--- src/rtl/seq_det_pkg.sv ---
// Shared constants and helpers for the programmable digit-sequence detector.
package seq_det_pkg;

  localparam int DIGIT_W_DEF = 4;
  localparam int MAX_LEN_DEF = 8;
  localparam int CNT_W_DEF   = 8;

  // Legacy fixed sequence, first digit at index 0.
  localparam int DEFAULT_LEN = 6;
  localparam int DEFAULT_PATTERN [DEFAULT_LEN] = '{1, 0, 2, 2, 1, 0};

  // Reset value of a pattern slot; slots beyond the legacy sequence are 0.
  function automatic int default_digit(input int idx);
    int r;
    r = 0;
    for (int j = 0; j < DEFAULT_LEN; j++) begin
      if (j == idx) r = DEFAULT_PATTERN[j];
    end
    return r;
  endfunction

  // Increment that holds at max_val instead of wrapping.
  function automatic logic [31:0] sat_inc(input logic [31:0] cnt, input logic [31:0] max_val);
    return (cnt >= max_val) ? cnt : cnt + 32'd1;
  endfunction

endpackage

--- src/rtl/seq_det_cfg.sv ---
// Pattern register file and pattern-length register for the sequence detector.
// Out-of-range slot indices and illegal lengths leave the stored state alone.
module seq_det_cfg
  import seq_det_pkg::*;
#(
  parameter int DIGIT_W = DIGIT_W_DEF,
  parameter int MAX_LEN = MAX_LEN_DEF,
  localparam int IDX_W  = $clog2(MAX_LEN),
  localparam int LEN_W  = $clog2(MAX_LEN + 1)
) (
  input  logic                             CLK,
  input  logic                             RST_N,
  input  logic                             i_we,
  input  logic [IDX_W-1:0]                 i_idx,
  input  logic [DIGIT_W-1:0]               i_digit,
  input  logic [LEN_W-1:0]                 i_len,
  output logic [MAX_LEN-1:0][DIGIT_W-1:0]  o_pat,
  output logic [LEN_W-1:0]                 o_len
);

  // Legacy length clipped so a small MAX_LEN still resets to a legal value.
  localparam int RST_LEN = (DEFAULT_LEN <= MAX_LEN) ? DEFAULT_LEN : MAX_LEN;

  logic [MAX_LEN-1:0][DIGIT_W-1:0] r_pat;
  logic [LEN_W-1:0]                r_len;
  logic                            w_len_ok;

  assign w_len_ok = (i_len != '0) && (i_len <= LEN_W'(MAX_LEN));
  assign o_pat    = r_pat;
  assign o_len    = r_len;

  for (genvar s = 0; s < MAX_LEN; s++) begin : g_slot
    localparam logic [DIGIT_W-1:0] RST_DIGIT = DIGIT_W'(default_digit(s));

    // Each slot loads only when the write index names it exactly.
    always_ff @(posedge CLK) begin
      if (!RST_N) begin
        r_pat[s] <= RST_DIGIT;
      end else if (i_we && (i_idx == IDX_W'(s))) begin
        r_pat[s] <= i_digit;
      end
    end
  end

  // Length register accepts only 1..MAX_LEN.
  always_ff @(posedge CLK) begin
    if (!RST_N) begin
      r_len <= LEN_W'(RST_LEN);
    end else if (i_we && w_len_ok) begin
      r_len <= i_len;
    end
  end

endmodule

--- src/rtl/seq_detector_prog.sv ---
// Programmable digit-sequence detector: history shift register, fill counter,
// suffix comparator, registered match pulse and saturating match counter.
module seq_detector_prog
  import seq_det_pkg::*;
#(
  parameter int DIGIT_W = DIGIT_W_DEF,
  parameter int MAX_LEN = MAX_LEN_DEF,
  parameter int CNT_W   = CNT_W_DEF,
  localparam int IDX_W  = $clog2(MAX_LEN),
  localparam int LEN_W  = $clog2(MAX_LEN + 1)
) (
  input  logic               CLK,
  input  logic               RST_N,
  input  logic               I_VALID,
  input  logic [DIGIT_W-1:0] I,
  input  logic               CFG_WE,
  input  logic [IDX_W-1:0]   CFG_IDX,
  input  logic [DIGIT_W-1:0] CFG_DIGIT,
  input  logic [LEN_W-1:0]   CFG_LEN,
  input  logic               OVERLAP,
  input  logic               CNT_CLR,
  output logic               Y,
  output logic [CNT_W-1:0]   MATCH_CNT,
  output logic [LEN_W-1:0]   FILL
);

  logic [MAX_LEN-1:0][DIGIT_W-1:0] w_pat;
  logic [LEN_W-1:0]                w_len;

  logic [MAX_LEN-1:0][DIGIT_W-1:0] r_hist;
  logic [LEN_W-1:0]                r_fill;
  logic                            r_y;
  logic [CNT_W-1:0]                r_cnt;

  logic                            w_accept;
  logic                            w_match;
  logic [IDX_W-1:0]                w_last_idx;
  logic [LEN_W:0]                  w_fill_next_ext;
  logic [LEN_W-1:0]                w_fill_inc;
  logic [CNT_W-1:0]                w_cnt_inc;

  seq_det_cfg #(
    .DIGIT_W (DIGIT_W),
    .MAX_LEN (MAX_LEN)
  ) u_cfg (
    .CLK     (CLK),
    .RST_N   (RST_N),
    .i_we    (CFG_WE),
    .i_idx   (CFG_IDX),
    .i_digit (CFG_DIGIT),
    .i_len   (CFG_LEN),
    .o_pat   (w_pat),
    .o_len   (w_len)
  );

  // A config write swallows any digit presented on the same cycle.
  assign w_accept        = I_VALID && !CFG_WE;
  assign w_fill_next_ext = {1'b0, r_fill} + (LEN_W + 1)'(1);
  assign w_fill_inc      = (r_fill == LEN_W'(MAX_LEN)) ? r_fill : r_fill + LEN_W'(1);
  assign w_cnt_inc       = CNT_W'(sat_inc(32'(r_cnt), 32'({CNT_W{1'b1}})));

  // Compare the incoming digit plus the newest LEN-1 history entries against the pattern.
  always_comb begin
    w_last_idx = IDX_W'(w_len - LEN_W'(1));
    w_match    = w_accept
              && (w_fill_next_ext >= {1'b0, w_len})
              && (I == w_pat[w_last_idx]);
    for (int k = 1; k < MAX_LEN; k++) begin
      if ((LEN_W'(k) < w_len) && (r_hist[k-1] != w_pat[w_last_idx - IDX_W'(k)])) begin
        w_match = 1'b0;
      end
    end
  end

  // History and fill: cleared by config writes and by non-overlapping matches.
  always_ff @(posedge CLK) begin
    if (!RST_N) begin
      r_hist <= '0;
      r_fill <= '0;
    end else if (CFG_WE || (w_match && !OVERLAP)) begin
      r_hist <= '0;
      r_fill <= '0;
    end else if (w_accept) begin
      r_hist <= {r_hist[MAX_LEN-2:0], I};
      r_fill <= w_fill_inc;
    end
  end

  // One-cycle match pulse, registered.
  always_ff @(posedge CLK) begin
    if (!RST_N) begin
      r_y <= 1'b0;
    end else begin
      r_y <= w_match;
    end
  end

  // Match counter; a clear wins over a match on the same edge.
  always_ff @(posedge CLK) begin
    if (!RST_N) begin
      r_cnt <= '0;
    end else if (CNT_CLR) begin
      r_cnt <= '0;
    end else if (w_match) begin
      r_cnt <= w_cnt_inc;
    end
  end

  assign Y         = r_y;
  assign MATCH_CNT = r_cnt;
  assign FILL      = r_fill;

endmodule

--- config.mk ---
export PLATFORM = ihp-sg13g2
export DESIGN_NAME = seq_detector_prog
export DESIGN_NICKNAME = d
export VERILOG_FILES = /design/src/rtl/seq_det_pkg.sv /design/src/rtl/seq_det_cfg.sv /design/src/rtl/seq_detector_prog.sv
export SDC_FILE = /design/constraint.sdc
export NUM_CORES = 1
export LEC_CHECK = 0
export BUFFER_PORTS_ARGS = -buffer_cell sg13g2_buf_2
export CAP_MARGIN = 20
export CELL_PAD_IN_SITES_DETAIL_PLACEMENT = 2
export CELL_PAD_IN_SITES_GLOBAL_PLACEMENT = 2
export CORE_MARGIN = 25
export CORE_UTILIZATION = 41
export CTS_BUF_LIST = sg13g2_buf_8
export CTS_CLUSTER_DIAMETER = 60
export CTS_CLUSTER_SIZE = 5
export DETAILED_ROUTE_END_ITERATION = 16
export PLACE_DENSITY_LB_ADDON = 0.1
export SYNTH_ARGS = -nofsm -noshare
export SYNTH_HDL_FRONTEND = slang
export SYNTH_SLANG_ARGS = --single-unit
--- constraint.sdc ---
create_clock -name CLK -period 2.6 [get_ports CLK]
set_clock_uncertainty 0.05 [all_clocks]
set_input_delay 0.13 -clock CLK [delete_from_list [all_inputs] [get_ports CLK]]
set_output_delay 0.13 -clock CLK [all_outputs]
set_load 0.01 [all_outputs]
## Word-level counts from Yosys, hierarchy flattened

Index checks and enable logic that the tools add are counted.

| operators by class | value |
|---|---|
| $add $sub $neg | 11 |
| $lt $le $gt $ge | 18 |
| equal/unequal tests | 16 |
| mux-type cells | 23 |
| bitwise logic cells | 3 |
| reductions and logical operators | 30 |

Operators with widths:

| operator | count |
|---|---|
| 4-bit binary-select mux with 3-bit select | 8 |
| 3-bit by 4-bit < comparator with 1-bit output, second input constant | 8 |
| 4-bit 2-to-1 mux | 8 |
| 4-bit != test | 7 |
| 1-bit logical AND | 21 |
| 3-bit by 4-bit < comparator with 1-bit output, first input constant | 4 |
| 3-bit equality test, second input constant | 4 |
| 3-bit subtractor, second input constant | 4 |
| 8-bit by 1-bit adder with 8-bit output, second input constant | 1 |
| 8-bit greater-or-equal comparator, second input constant | 1 |
| 2-bit by 4-bit < comparator with 1-bit output, first input constant | 2 |
| 1-bit 2-to-1 mux | 7 |
| 3-bit by 2-bit equality test with 1-bit output, second input constant | 2 |
| 3-bit by 1-bit subtractor with 3-bit output, second input constant | 2 |
| 3-bit by 2-bit subtractor with 3-bit output, second input constant | 2 |
| 4-bit by 1-bit adder with 5-bit output, second input constant | 1 |
| 5-bit by 4-bit greater-or-equal comparator with 1-bit output | 1 |
| 4-bit by 1-bit adder with 4-bit output, second input constant | 1 |
| 4-bit equality test | 1 |
| 4-bit equality test, second input constant | 1 |
| 4-bit less-or-equal comparator, second input constant | 1 |
| 1-bit by 4-bit < comparator with 1-bit output, first input constant | 1 |
| 2-bit AND reduction | 2 |
| 4-bit nonzero test | 1 |
| 6 further kinds | 10 |

| storage, ports and cells | value |
|---|---|
| bits in registers | 77 |
| output and inout port bits | 13 |

## Depth between registers and ports, before layout

Gate-level depths: netlist (run 1).

| depth | value |
|---|---|
| word-level depth | 16 |
| mapped depth | 15 |
| mapped depth without buffers | 10 |

## Hierarchy

A second synthesis (run 1) with hierarchy kept.

| unflattened totals | value |
|---|---|
| cell total of the unflattened synthesis | 615 |
| area, all modules | 10871.7 µm² |

Modules (own cells, without submodules):

| module | instances | cells an instance | area each (µm²) | sequential area each (µm²) |
|---|---|---|---|---|
| seq_detector_prog | 1 | 435 | 7698.3 | 2008.5 |
| seq_det_cfg | 1 | 180 | 3173.3 | 1763.6 |

## Worst setup path before layout (run 1)

Ideal clock, no wire load.

| path | value |
|---|---|
| path kind | reg2reg |
| start | register u_cfg.r_len[1] (netlist: u_cfg.o_len[1]) |
| end | register r_fill[2] (netlist: FILL[2]) |
| library setup time | 0.119 ns |
| arrival | 1.872 ns |
| required time | 2.431 ns |
| setup slack | 0.559 ns |
| stages on the path, launching flop included | 14 |
| cells stage by stage | dfrbpq_1 -> buf_16 -> buf_16 -> mux4_1 -> nand3_1 -> nand4_1 -> nor4_2 -> and3_1 -> nand4_1 -> a21oi_2 -> nand2_2 -> nor3_2 -> buf_8 -> nor3_2 |

| on the way | value |
|---|---|
| longest elaborated chain between the ends | 16 |

Ends and longest elaborated chain:

| what | line | source |
|---|---|---|
| start, declared | seq_det_cfg.sv:25 | `logic [LEN_W-1:0] r_len;` |
| start signal, assigned | seq_det_cfg.sv:48 | `r_len <= LEN_W'(RST_LEN);` |
| start signal, assigned | seq_det_cfg.sv:50 | `r_len <= i_len;` |
| 3-bit by 1-bit subtractor with 3-bit output | seq_detector_prog.sv:64 | `w_last_idx = IDX_W'(w_len - LEN_W'(1));` |
| 3-bit by 1-bit subtractor with 3-bit output | seq_detector_prog.sv:69 | `if ((LEN_W'(k) < w_len) && (r_hist[k-1] != w_pat[w_last_idx - IDX_W'(k)])) begin` |
| 4-bit binary-select mux with 3-bit select | seq_detector_prog.sv:69 |  |
| 4-bit 2-to-1 mux (not written as such) | seq_detector_prog.sv:69 |  |
| 4-bit != test | seq_detector_prog.sv:69 |  |
| 1-bit logical AND | seq_detector_prog.sv:69 |  |
| 1-bit 2-to-1 mux (6 in series) | seq_detector_prog.sv:69 |  |
| 1-bit 2-to-1 mux * | seq_detector_prog.sv:69 |  |
| 1-bit logical AND * | seq_detector_prog.sv:80 | `end else if (CFG_WE \|\| (w_match && !OVERLAP)) begin` |
| 1-bit logical OR * | seq_detector_prog.sv:80 |  |
| 2-bit OR reduction (no line) * | -- |  |
| end signal, assigned | seq_detector_prog.sv:85 | `r_fill <= w_fill_inc;` |
| end, declared | seq_detector_prog.sv:31 | `logic [LEN_W-1:0] r_fill;` |

Every way passes the cells marked *; elsewhere a longest branch is shown, timed or not. The select of a mux whose other input is x is not followed.
A chain may end at the register's enable or synchronous reset.

## Worst setup path after layout (run 1)

| path | value |
|---|---|
| start | register u_cfg.r_len[2] (netlist: u_cfg.o_len[2]) |
| end | register r_cnt[6] (netlist: MATCH_CNT[6]) |

| on the way | value |
|---|---|
| longest elaborated chain between the ends | 14 |

Ends and longest elaborated chain:

| what | line | source |
|---|---|---|
| 3-bit by 1-bit subtractor with 3-bit output | seq_detector_prog.sv:64 |  |
| 3-bit by 1-bit subtractor with 3-bit output | seq_detector_prog.sv:69 |  |
| 4-bit binary-select mux with 3-bit select | seq_detector_prog.sv:69 |  |
| 4-bit 2-to-1 mux (not written as such) | seq_detector_prog.sv:69 |  |
| 4-bit != test | seq_detector_prog.sv:69 |  |
| 1-bit logical AND | seq_detector_prog.sv:69 |  |
| 1-bit 2-to-1 mux (6 in series) | seq_detector_prog.sv:69 |  |
| 1-bit 2-to-1 mux * | seq_detector_prog.sv:69 |  |
| 2-bit AND reduction (no line) * | -- |  |
| end signal, assigned | seq_detector_prog.sv:105 | `r_cnt <= w_cnt_inc;` |
| end, declared | seq_detector_prog.sv:33 | `logic [CNT_W-1:0] r_cnt;` |

Marked as above.

==> results_dict.tcl, run 1 <==
set metrics [dict create \
    wire_per_inst_um 35.50 \
    netlist_top_cells_area "dfrbpq_1 33%, mux2_1 8.8%, a21oi_1 5.5%" \
    cts_tree "done" \
    fp.dieH_um 218.2 \
    drive_above_1_share 0.1591 \
    hold_end "u_cfg.o_len[3]" \
    die_w_um 218.2 \
    grt_usage 0.08475 \
    cts_made_buffers 17 \
    p_per_area_mw_per_mm2 230.1 \
    ys_ff_latch 77 \
    setup_viol 0 \
    end_kind "register" \
    numClockSinks 77 \
    synth-main-ff-cell "dfrbpq_1" \
    clock_latency_ps 240 \
    synth_top_area_cell "dfrbpq_1" \
    synthDistinctLibCells 43 \
    synth.most_common_cell "dfrbpq_1" \
    crit_chain "buf_2 -> buf_1 -> mux2_1 -> a22oi_1 -> nand2_1 -> xor2_1 -> nor4_2 -> nand4_1 -> buf_1 -> a21oi_2 -> nand2_2 -> buf_1 -> or3_2 -> a221oi_1" \
    drv_cap 0 \
    whs_ps 52.86 \
    slew_headroom 0.7899 \
    ys_seq_area_frac 0.3251 \
    port_buffers 33 \
    grt_max_degree 17 \
    period_share 0.9723 \
    fin_crit_ps 2528 \
    path_class "register to register" \
    ys_warn_count 1 \
    hp-start "RST_N" \
    grt_pass1_wl_um 45450 \
    ant_nets 0 \
    drv_slew 0 \
    grt_overflow 0 \
    metal4_length_um 1035 \
    htree_levels 4 \
    path_common_cell "buf_1" \
    std_cell_rows 44 \
    wl_um 30350 \
    cp-start-kind "register" \
    required_ps 2640 \
    hpwl_um 24450 \
    p_leak_uw 0.9958 \
    drv_fanout 1 \
    syn-cell-area_mm2 0.01160 \
    ir_drop_mv 5.281 \
    crit_family "simple AND/OR/NAND/NOR gates" \
    grt_antenna_before_repair 0 \
    core_area_mm2 0.02786 \
    hold_depth 2 \
    post_drt_via_cell_ratio 6.584 \
    n_antenna_cell 0 \
    synthCells 718 \
    reg2reg_from "u_cfg.o_len[2]" \
    drc 0 \
    wl_metal2_um 16420 \
    r2r_cells 14 \
    arrival_ps 2570 \
    max_stage_delay_ps 260 \
    synth_top_cells_by_count "77 x dfrbpq_1, 70 x a21oi_1, 56 x mux2_1" \
    r2r-end "MATCH_CNT[6]" \
    cp_max_fo 6 \
    dr_wl_metal3_um 12900 \
    synth_top_area_frac 0.3251 \
    violations "max-fanout violations" \
    globalplace.congestion 0.5009 \
    cts_buffer_depth 2 \
    clock.fmax_mhz 395.6 \
    taps 0 \
    start_util 0.4165 \
    status "finished, violations left" \
    place_ws_ps 24.38 \
    path_clk_slew_ps 30 \
    num_vias 5629 \
    tns_ps 0 \
    final-hold-violation-count 0 \
    nets 875 \
    drtPass1Iterations 4 \
    fin_ws_ps 71.99 \
    hold_class "input pin to register" \
    root_buffer "buf_8" \
    areaGrowthSynthToFinish_pct 6.395 \
    pin_count 34 \
    avgSynthCellArea_um2 16.16 \
    worst_pin_slew_ps 526.7 \
    grt_pass1_vias 6102 \
    first_iter_violations 398 \
    slowest_stage "dfrbpq_1" \
    cp_num_buf_inv 4 \
    reg2reg_slack_ps 70 \
    die_area_mm2 0.04763 \
]
## cells by family after synthesis
group	after synthesis	share of synthesized area
and+or+nand+nor	275	0.2386
AOI/OAI and AO/OA	165	0.1431
buffers and inverters	97	0.1185
DFF	77	0.3251
muxes	75	0.1390
xor gates and xnor gates	28	0.03503
other	1	0.0006255
## stage by stage
| step | cell area, um2 | utilization | std cells | power [uW] |
|---|---|---|---|---|
| after floorplan | 12160 | - | 794 | 1954 |
| after global placement | 11830 | 0.4247 | 830 | 1996 |
| after detailed placement | 11830 | 0.4247 | 830 | 2008 |
| after CTS | 12250 | 0.4398 | 850 | 2844 |
| after global routing | 12350 | 0.4431 | 855 | 2933 |
| final | 12350 | 0.4431 | 855 | 2841 |
## repair_timing
action | in CTS | in global routing
endpoints found under the hold margin | 0 | 1
cloned | 0 | 0
gates resized for setup | 1 | 10
setup buffers | 0 | 4
pin swaps | 0 | 5
endpoints found under the setup margin | 6 | 37
hold buffers | 0 | 1
## worst max path at each step
| stage | depth (start not counted) | slack (ps) | startpoint | end |
|---|---|---|---|---|
| after global placement | 14 | 80 | u_cfg.o_len[1] | r_hist[15] |
| after global routing | 14 | -50 | u_cfg.o_len[2] | MATCH_CNT[6] |
| final | 14 | 70 | u_cfg.o_len[2] | MATCH_CNT[6] |
| after CTS | 12 | 80 | u_cfg.o_len[0] | MATCH_CNT[6] |
| after detailed placement | 14 | 20 | u_cfg.o_len[1] | r_hist[27] |
| after floorplan | 13 | 560 | u_cfg.o_len[1] | FILL[2] |
## layout make-up
class | instances | area [um2]
fillers | 1886 | 15510
multi-input cells | 543 | 6474
flip-flops and latches | 77 | 3774
repair buffers | 109 | 956.2
tie cells | 77 | 558.8
clock buffers | 17 | 401.0
inverters | 29 | 166.9
clock inverters | 3 | 16.33
## report_power, final
part	switching (uW)	internal, uW
clock	353	479
sequential	21.9	1610
combinational	214	158
## placed cells by master, fill, tap and decap left out, drive strengths merged
master | Yosys | final
xnor2 | 14 | 14
nand3b | 3 | 3
inv | 29 | 32
dfrbpq | 77 | 77
nor4 | 8 | 8
o21ai | 41 | 41
nand2b | 21 | 21
a21o | 7 | 7
nor2 | 30 | 30
a22oi | 32 | 32
or4 | 2 | 2
nor2b | 34 | 34
nor3 | 45 | 45
and3 | 6 | 6
nand4 | 7 | 7
a221oi | 12 | 12
mux4 | 12 | 12
a21oi | 73 | 73
mux2 | 63 | 63
tiehi | 1 | 77
and2 | 22 | 22
buf | 67 | 125
or2 | 6 | 6
nand3 | 20 | 20
dlygate4sd3 | 0 | 1
or3 | 15 | 15
xor2 | 14 | 14
nand2 | 56 | 56
## sequential cells by signal, summed over array words and instances (netlist names)
| name | cells |
|---|---|
| r_hist | 28 |
| u_cfg.o_pat | 32 |
| MATCH_CNT | 8 |
| Y | 1 |
| FILL | 4 |
| u_cfg.o_len | 4 |
## routing by layer
metal   GRT usage  share of wire
Metal3     0.1309           0.43
Metal2     0.2152           0.54
Metal5          0              0
Metal4   0.002207          0.034
Note: power is estimated with default switching activity, not from simulation.
==> run 2, diff against run 1 <==
- REMOVE_ABC_BUFFERS: unset -> 1
==> run 2 against run 1 <==
Effect of this change:
- the run still ends with max-fanout violations unresolved
- worst hold slack better by 13 ps
- total power is 0.71% lower
- combinational power fell by 1%
- count of clock-buffer cells in the layout is the same
- critical path depth did not move
- utilization grew 0.065 points
- die area unchanged
- fmax grew 4.0%
- global-route usage shrank 0.60 points
- largest cell class unchanged
==> results_dict.tcl, run 2 (synthesis gave the netlist of run 1 again) <==
set metrics [dict create \
    status "finished, violations left" \
    violations "max-fanout violations" \
    first_iter_violations 172 \
    die_w_um 218.2 \
    port_buffers 33 \
    drive_above_1_share 0.1653 \
    clock_latency_ps 240 \
    grt_pass1_vias 5846 \
    nets 873 \
    areaGrowthSynthToFinish_pct 6.551 \
    drv_fanout 1 \
    p_leak_uw 1.001 \
    setup_viol 0 \
    drv_slew 0 \
    fp.dieH_um 218.2 \
    cts_made_buffers 17 \
    path_class "register to register" \
    pin_count 34 \
    tns_ps 0 \
    cts_tree "done" \
    required_ps 2650 \
    grt_usage 0.07875 \
    seq_area_mm2 0.003772 \
    grt_pass1_wl_um 42870 \
    std_cell_rows 44 \
    htree_levels 4 \
    r2r_cells 14 \
    p_per_area_mw_per_mm2 228.1 \
    fin_crit_ps 2432 \
    arrival_ps 2490 \
    numClockSinks 77 \
    largest_reg_flops 32 \
    multiInputGateArea_mm2 0.006485 \
    ant_nets 0 \
    hold_depth 2 \
    grt_max_degree 17 \
    cp_max_fo 8 \
    cp-start-kind "register" \
    period_share 0.9352 \
    n_fill_cell 1859 \
    hpwl_um 22730 \
    whs_ps 65.59 \
    taps 0 \
    clock.fmax_mhz 411.3 \
    die_area_mm2 0.04763 \
    rsz0062_at_grt "false" \
    globalplace.congestion 0.5014 \
    final_cell_mix "77 x dfrbpq_1, 77 x tiehi, 68 x a21oi_1" \
    fin_util 0.4438 \
    root_buffer "buf_8" \
    n_antenna_cell 0 \
    core_area_mm2 0.02786 \
    start_util 0.4165 \
    dpl_cell_area_mm2 0.01184 \
    num_vias 5475 \
    ir_drop_mv 6.117 \
    drc 0 \
    grt_overflow 0 \
    cts_buffer_depth 2 \
    path_clk_slew_ps 30 \
    end_kind "register" \
    slew_headroom 0.7706 \
    final-hold-violation-count 0 \
    fin_area_mm2 0.01237 \
    post_drt_via_cell_ratio 6.419 \
    wire_per_inst_um 32.72 \
    grt_antenna_before_repair 0 \
    drtPass1Iterations 4 \
    drv_cap 0 \
    hold_class "input pin to register" \
    wl_um 27910 \
    worst_pin_slew_ps 575.1 \
]
==> run 2: critical path, cell delays in order, from the launching register on <==
cell and delay, ps:
dfrbpq_1 270, buf_8 140, buf_2 120, mux2_1 200
a221oi_1 170, a21oi_2 80, or3_1 150, a22oi_1 200
nand4_1 200, a21oi_2 120, nand2_2 130, nor3_2 130
buf_8 120, buf_2 160, nor3_1 70
==> run 2: final timing paths <==
kind | endpoint | slack (ps) | from
hold reg to reg | r_hist[10] | 280 | r_hist[6]
setup reg to reg | r_hist[8] | 170 | u_cfg.o_len[1]
setup / recovery | r_hist[8] | 170 | u_cfg.o_len[1]
hold / removal | u_cfg.o_len[0] | 70 | RST_N
==> run 2: power breakdown <==
part           internal, uW  switching (uW)  total (uW)
Combinational           160             209         369
Clock                   479             339         819
Sequential             1610            19.9        1630
Total                  2250             568        2820
==> run 2: per-layer routing <==
metal   wire length, um  up-vias  part of all wire  global-route usage
Metal5                0        -                 0                   0
Metal4              545        0             0.020            0.002207
Metal3            12070       69              0.43              0.1222
Metal2            15300     2608              0.55              0.1991
Metal1                -     2798                 -                   -
==> run 2: timing repair <==
| item | CTS | global route |
|---|---|---|
| endpoints found under the setup margin | 20 | 33 |
| pin swaps | 0 | 4 |
| setup buffers | 0 | 5 |
| hold buffers | 1 | 0 |
| hold endpoints to repair | 1 | 0 |
| gates resized for setup | 1 | 8 |
==> run 2: final cells by class <==
cell class	instances	share of cell area
clock inverter	3	0.001321
tie	77	0.04519
timing repair buffer	107	0.07806
inverter	29	0.01350
multi-input combinational	543	0.5244
sequential	77	0.3051
clock buffer	17	0.03243
==> run 2: per-stage QoR <==
step	setup slack, ps	std cells	total power, uW
6_report	168.4	853	2821
5_1_grt	3.695	853	2924
4_1_cts	118.7	848	2834
3_5_place_dp	-36.79	827	2004
3_3_place_gp	-4.801	827	1994
2_1_floorplan	-901.9	726	1882
==> run 3, diff against run 2 <==
- CORE_UTILIZATION: 41 -> 39
- clock period: 2.6 -> 2.2 ns (I/O delays scaled with it)
==> run 3 against run 2 <==
Effect of this change:
- the run ends with max-fanout violations, negative setup slack unresolved
- die area is 3.9% higher
- total power is 20% higher
- worst setup slack worse by 200 ps
- highest routed layer is now Metal5
- critical path type unchanged
- register-to-register slack worse by 200 ps
==> results_dict.tcl, run 3 (synthesis gave the netlist of run 1 again) <==
set metrics [dict create \
    status "finished, violations left" \
    violations "max-fanout violations, negative setup slack" \
    instances_no_fill 909 \
    power_switching_uw 689.8 \
    grt_overflow 0 \
    grt_pass1_wl_um 44470 \
    taps 0 \
    die_area_mm2 0.04951 \
    grt_usage 0.08019 \
    core_area_mm2 0.02923 \
    fp.dieH_um 222.5 \
    std_cell_rows 45 \
    areaGrowthSynthToFinish_pct 14.21 \
    p_int_uw 2701 \
    grt_antenna_before_repair 0 \
    place_ws_ps -165.9 \
    n_fill_cell 1962 \
    ant_nets 0 \
    largest_reg_flops 32 \
    hp-start "CFG_LEN[3]" \
    n_antenna_cell 0 \
    slowest_stage "or4_2" \
    hpwl_um 23450 \
    reg2reg_from "u_cfg.o_len[1]" \
    num_vias 5705 \
    clock.fmax_mhz 447.9 \
    dp_cells 876 \
    drc 0 \
    end_kind "register" \
    r2r-end "MATCH_CNT[7]" \
    crit_chain "buf_4 -> buf_8 -> mux2_1 -> a21o_1 -> buf_1 -> nand2b_1 -> a22oi_1 -> xor2_1 -> nand4_1 -> nand2_1 -> nand3_1 -> buf_4 -> buf_2 -> or4_2 -> a21oi_2" \
    wire_per_inst_um 32.62 \
    hold_end "u_cfg.o_len[1]" \
    reg2reg_slack_ps -30 \
    clockPowerShare 0.286 \
    setup_viol 11 \
    hold_depth 2 \
    port_buffers 33 \
    cts_tree "done" \
    hold_class "input pin to register" \
    globalplace.congestion 0.4918 \
    cp_max_fo 8 \
    post_drt_via_cell_ratio 6.276 \
    wl_um 29660 \
    final_cell_mix "86 x buf_1, 77 x tiehi, 75 x dfrbpq_1" \
    htree_levels 4 \
    arrival_ps 2280 \
    final-hold-violation-count 0 \
    slew_headroom 0.7642 \
    ir_drop_mv 10.44 \
    cts_buffer_depth 2 \
    grt_pass1_vias 6176 \
    period_share 1.015 \
    netSwitchingFraction 0.2034 \
    drtPass1Iterations 4 \
    seq_area_mm2 0.003776 \
    root_buffer "buf_8" \
    max_stage_delay_ps 250 \
    power_frac_comb 0.146 \
    cp-start-kind "register" \
    path_clk_slew_ps 30 \
    cts_made_buffers 17 \
    clock_latency_ps 240 \
    fin_ws_ps -32.63 \
    drive_above_1_share 0.1870 \
    first_iter_violations 245 \
    drv_fanout 1 \
    p_leak_uw 1.040 \
    pin_count 34 \
    nets 929 \
    numClockSinks 77 \
    layout_commonest_cell "buf_1" \
    path_common_cell "buf_4" \
    grt_max_degree 17 \
    worst_pin_slew_ps 591.3 \
    multiInputGateArea_mm2 0.006521 \
    drv_cap 0 \
    required_ps 2250 \
    path_class "register to register" \
    die_w_um 222.5 \
    rsz0062_at_grt "true" \
    fin_crit_ps 2233 \
    pwr-share-seq 0.568 \
    p_per_area_mw_per_mm2 255.9 \
    drv_slew 0 \
    start_util 0.3970 \
    r2r_cells 15 \
]
[run 3: changes by cell type in the layout (fill, tap and decap cells not counted), sizes merged]
cell and delta:
buf +57, dlygate4sd3 -1
[run 3: critical path: cells and delay by family (launching register included)]
kind                   cells  cell delay [ps]
AO/OA/AOI/OAI              3              340
multiplexers               1              160
flip-flops                 1              200
XOR/XNOR                   1              150
buffers and inverters      5              510
AND/OR/NAND/NOR            5              690
[run 3: final cells by class]
class | count | area share
Tie cell | 77 | 0.04216
Multi-Input combinational cell | 543 | 0.4920
Sequential cell | 77 | 0.2849
Inverter | 29 | 0.01287
Timing Repair Buffer | 163 | 0.1366
Clock inverter | 3 | 0.001232
Clock buffer | 17 | 0.03025
[run 3: routing by layer]
| layer | vias up | routed length [um] | share of wire | GRT usage |
|---|---|---|---|---|
| Metal3 | 118 | 12550 | 0.42 | 0.1240 |
| Metal5 | - | 98 | 0.0033 | 0 |
| Metal4 | 4 | 1293 | 0.044 | 0.002422 |
| Metal1 | 2914 | - | - | - |
| Metal2 | 2669 | 15710 | 0.53 | 0.2031 |
[run 3: power by group through the flow]
| stage | Sequential (uW) | Clock, uW | Combinational (uW) |
|---|---|---|---|
| after floorplan | 1960 | 0 | 264 |
| after global placement | 1940 | 0 | 460 |
| after detailed placement | 1940 | 0 | 472 |
| after CTS | 1930 | 1010 | 487 |
| after global routing | 1930 | 1060 | 542 |
| final | 1930 | 969 | 496 |
[run 3: through the flow]
stage	TNS, ps	total power, uW	hold WS (ps)	cell area [um2]	utilization
floorplan	-46640	2224	125.4	10950	-
global placement	-3111	2403	255.7	12410	0.4247
detailed placement	-5411	2416	264.7	12410	0.4247
CTS	-588.7	3419	14.05	13030	0.4459
global route	-7154	3531	15.33	13250	0.4534
finish	-108.8	3392	44.55	13250	0.4534
[run 3: worst max-delay path by stage]
stage | slack, ps | start | end | cells past startpoint
6_report | -30 | u_cfg.o_len[1] | MATCH_CNT[7] | 15
5_1_grt | -210 | u_cfg.o_len[1] | r_hist[5] | 16
4_1_cts | -30 | u_cfg.o_len[2] | r_hist[0] | 15
3_5_place_dp | -170 | u_cfg.o_len[2] | r_hist[27] | 15
3_3_place_gp | -100 | u_cfg.o_len[2] | r_hist[27] | 15
2_1_floorplan | -1300 | u_cfg.o_len[2] | r_hist[14] | 10
[run 3: timing repair]
item                                    CTS  global route
setup buffers                             9             4
pin swaps                                26            33
gates resized for setup                  22            17
hold endpoints to repair                  0             0
endpoints found under the setup margin   41            41
hold buffers                              0             0
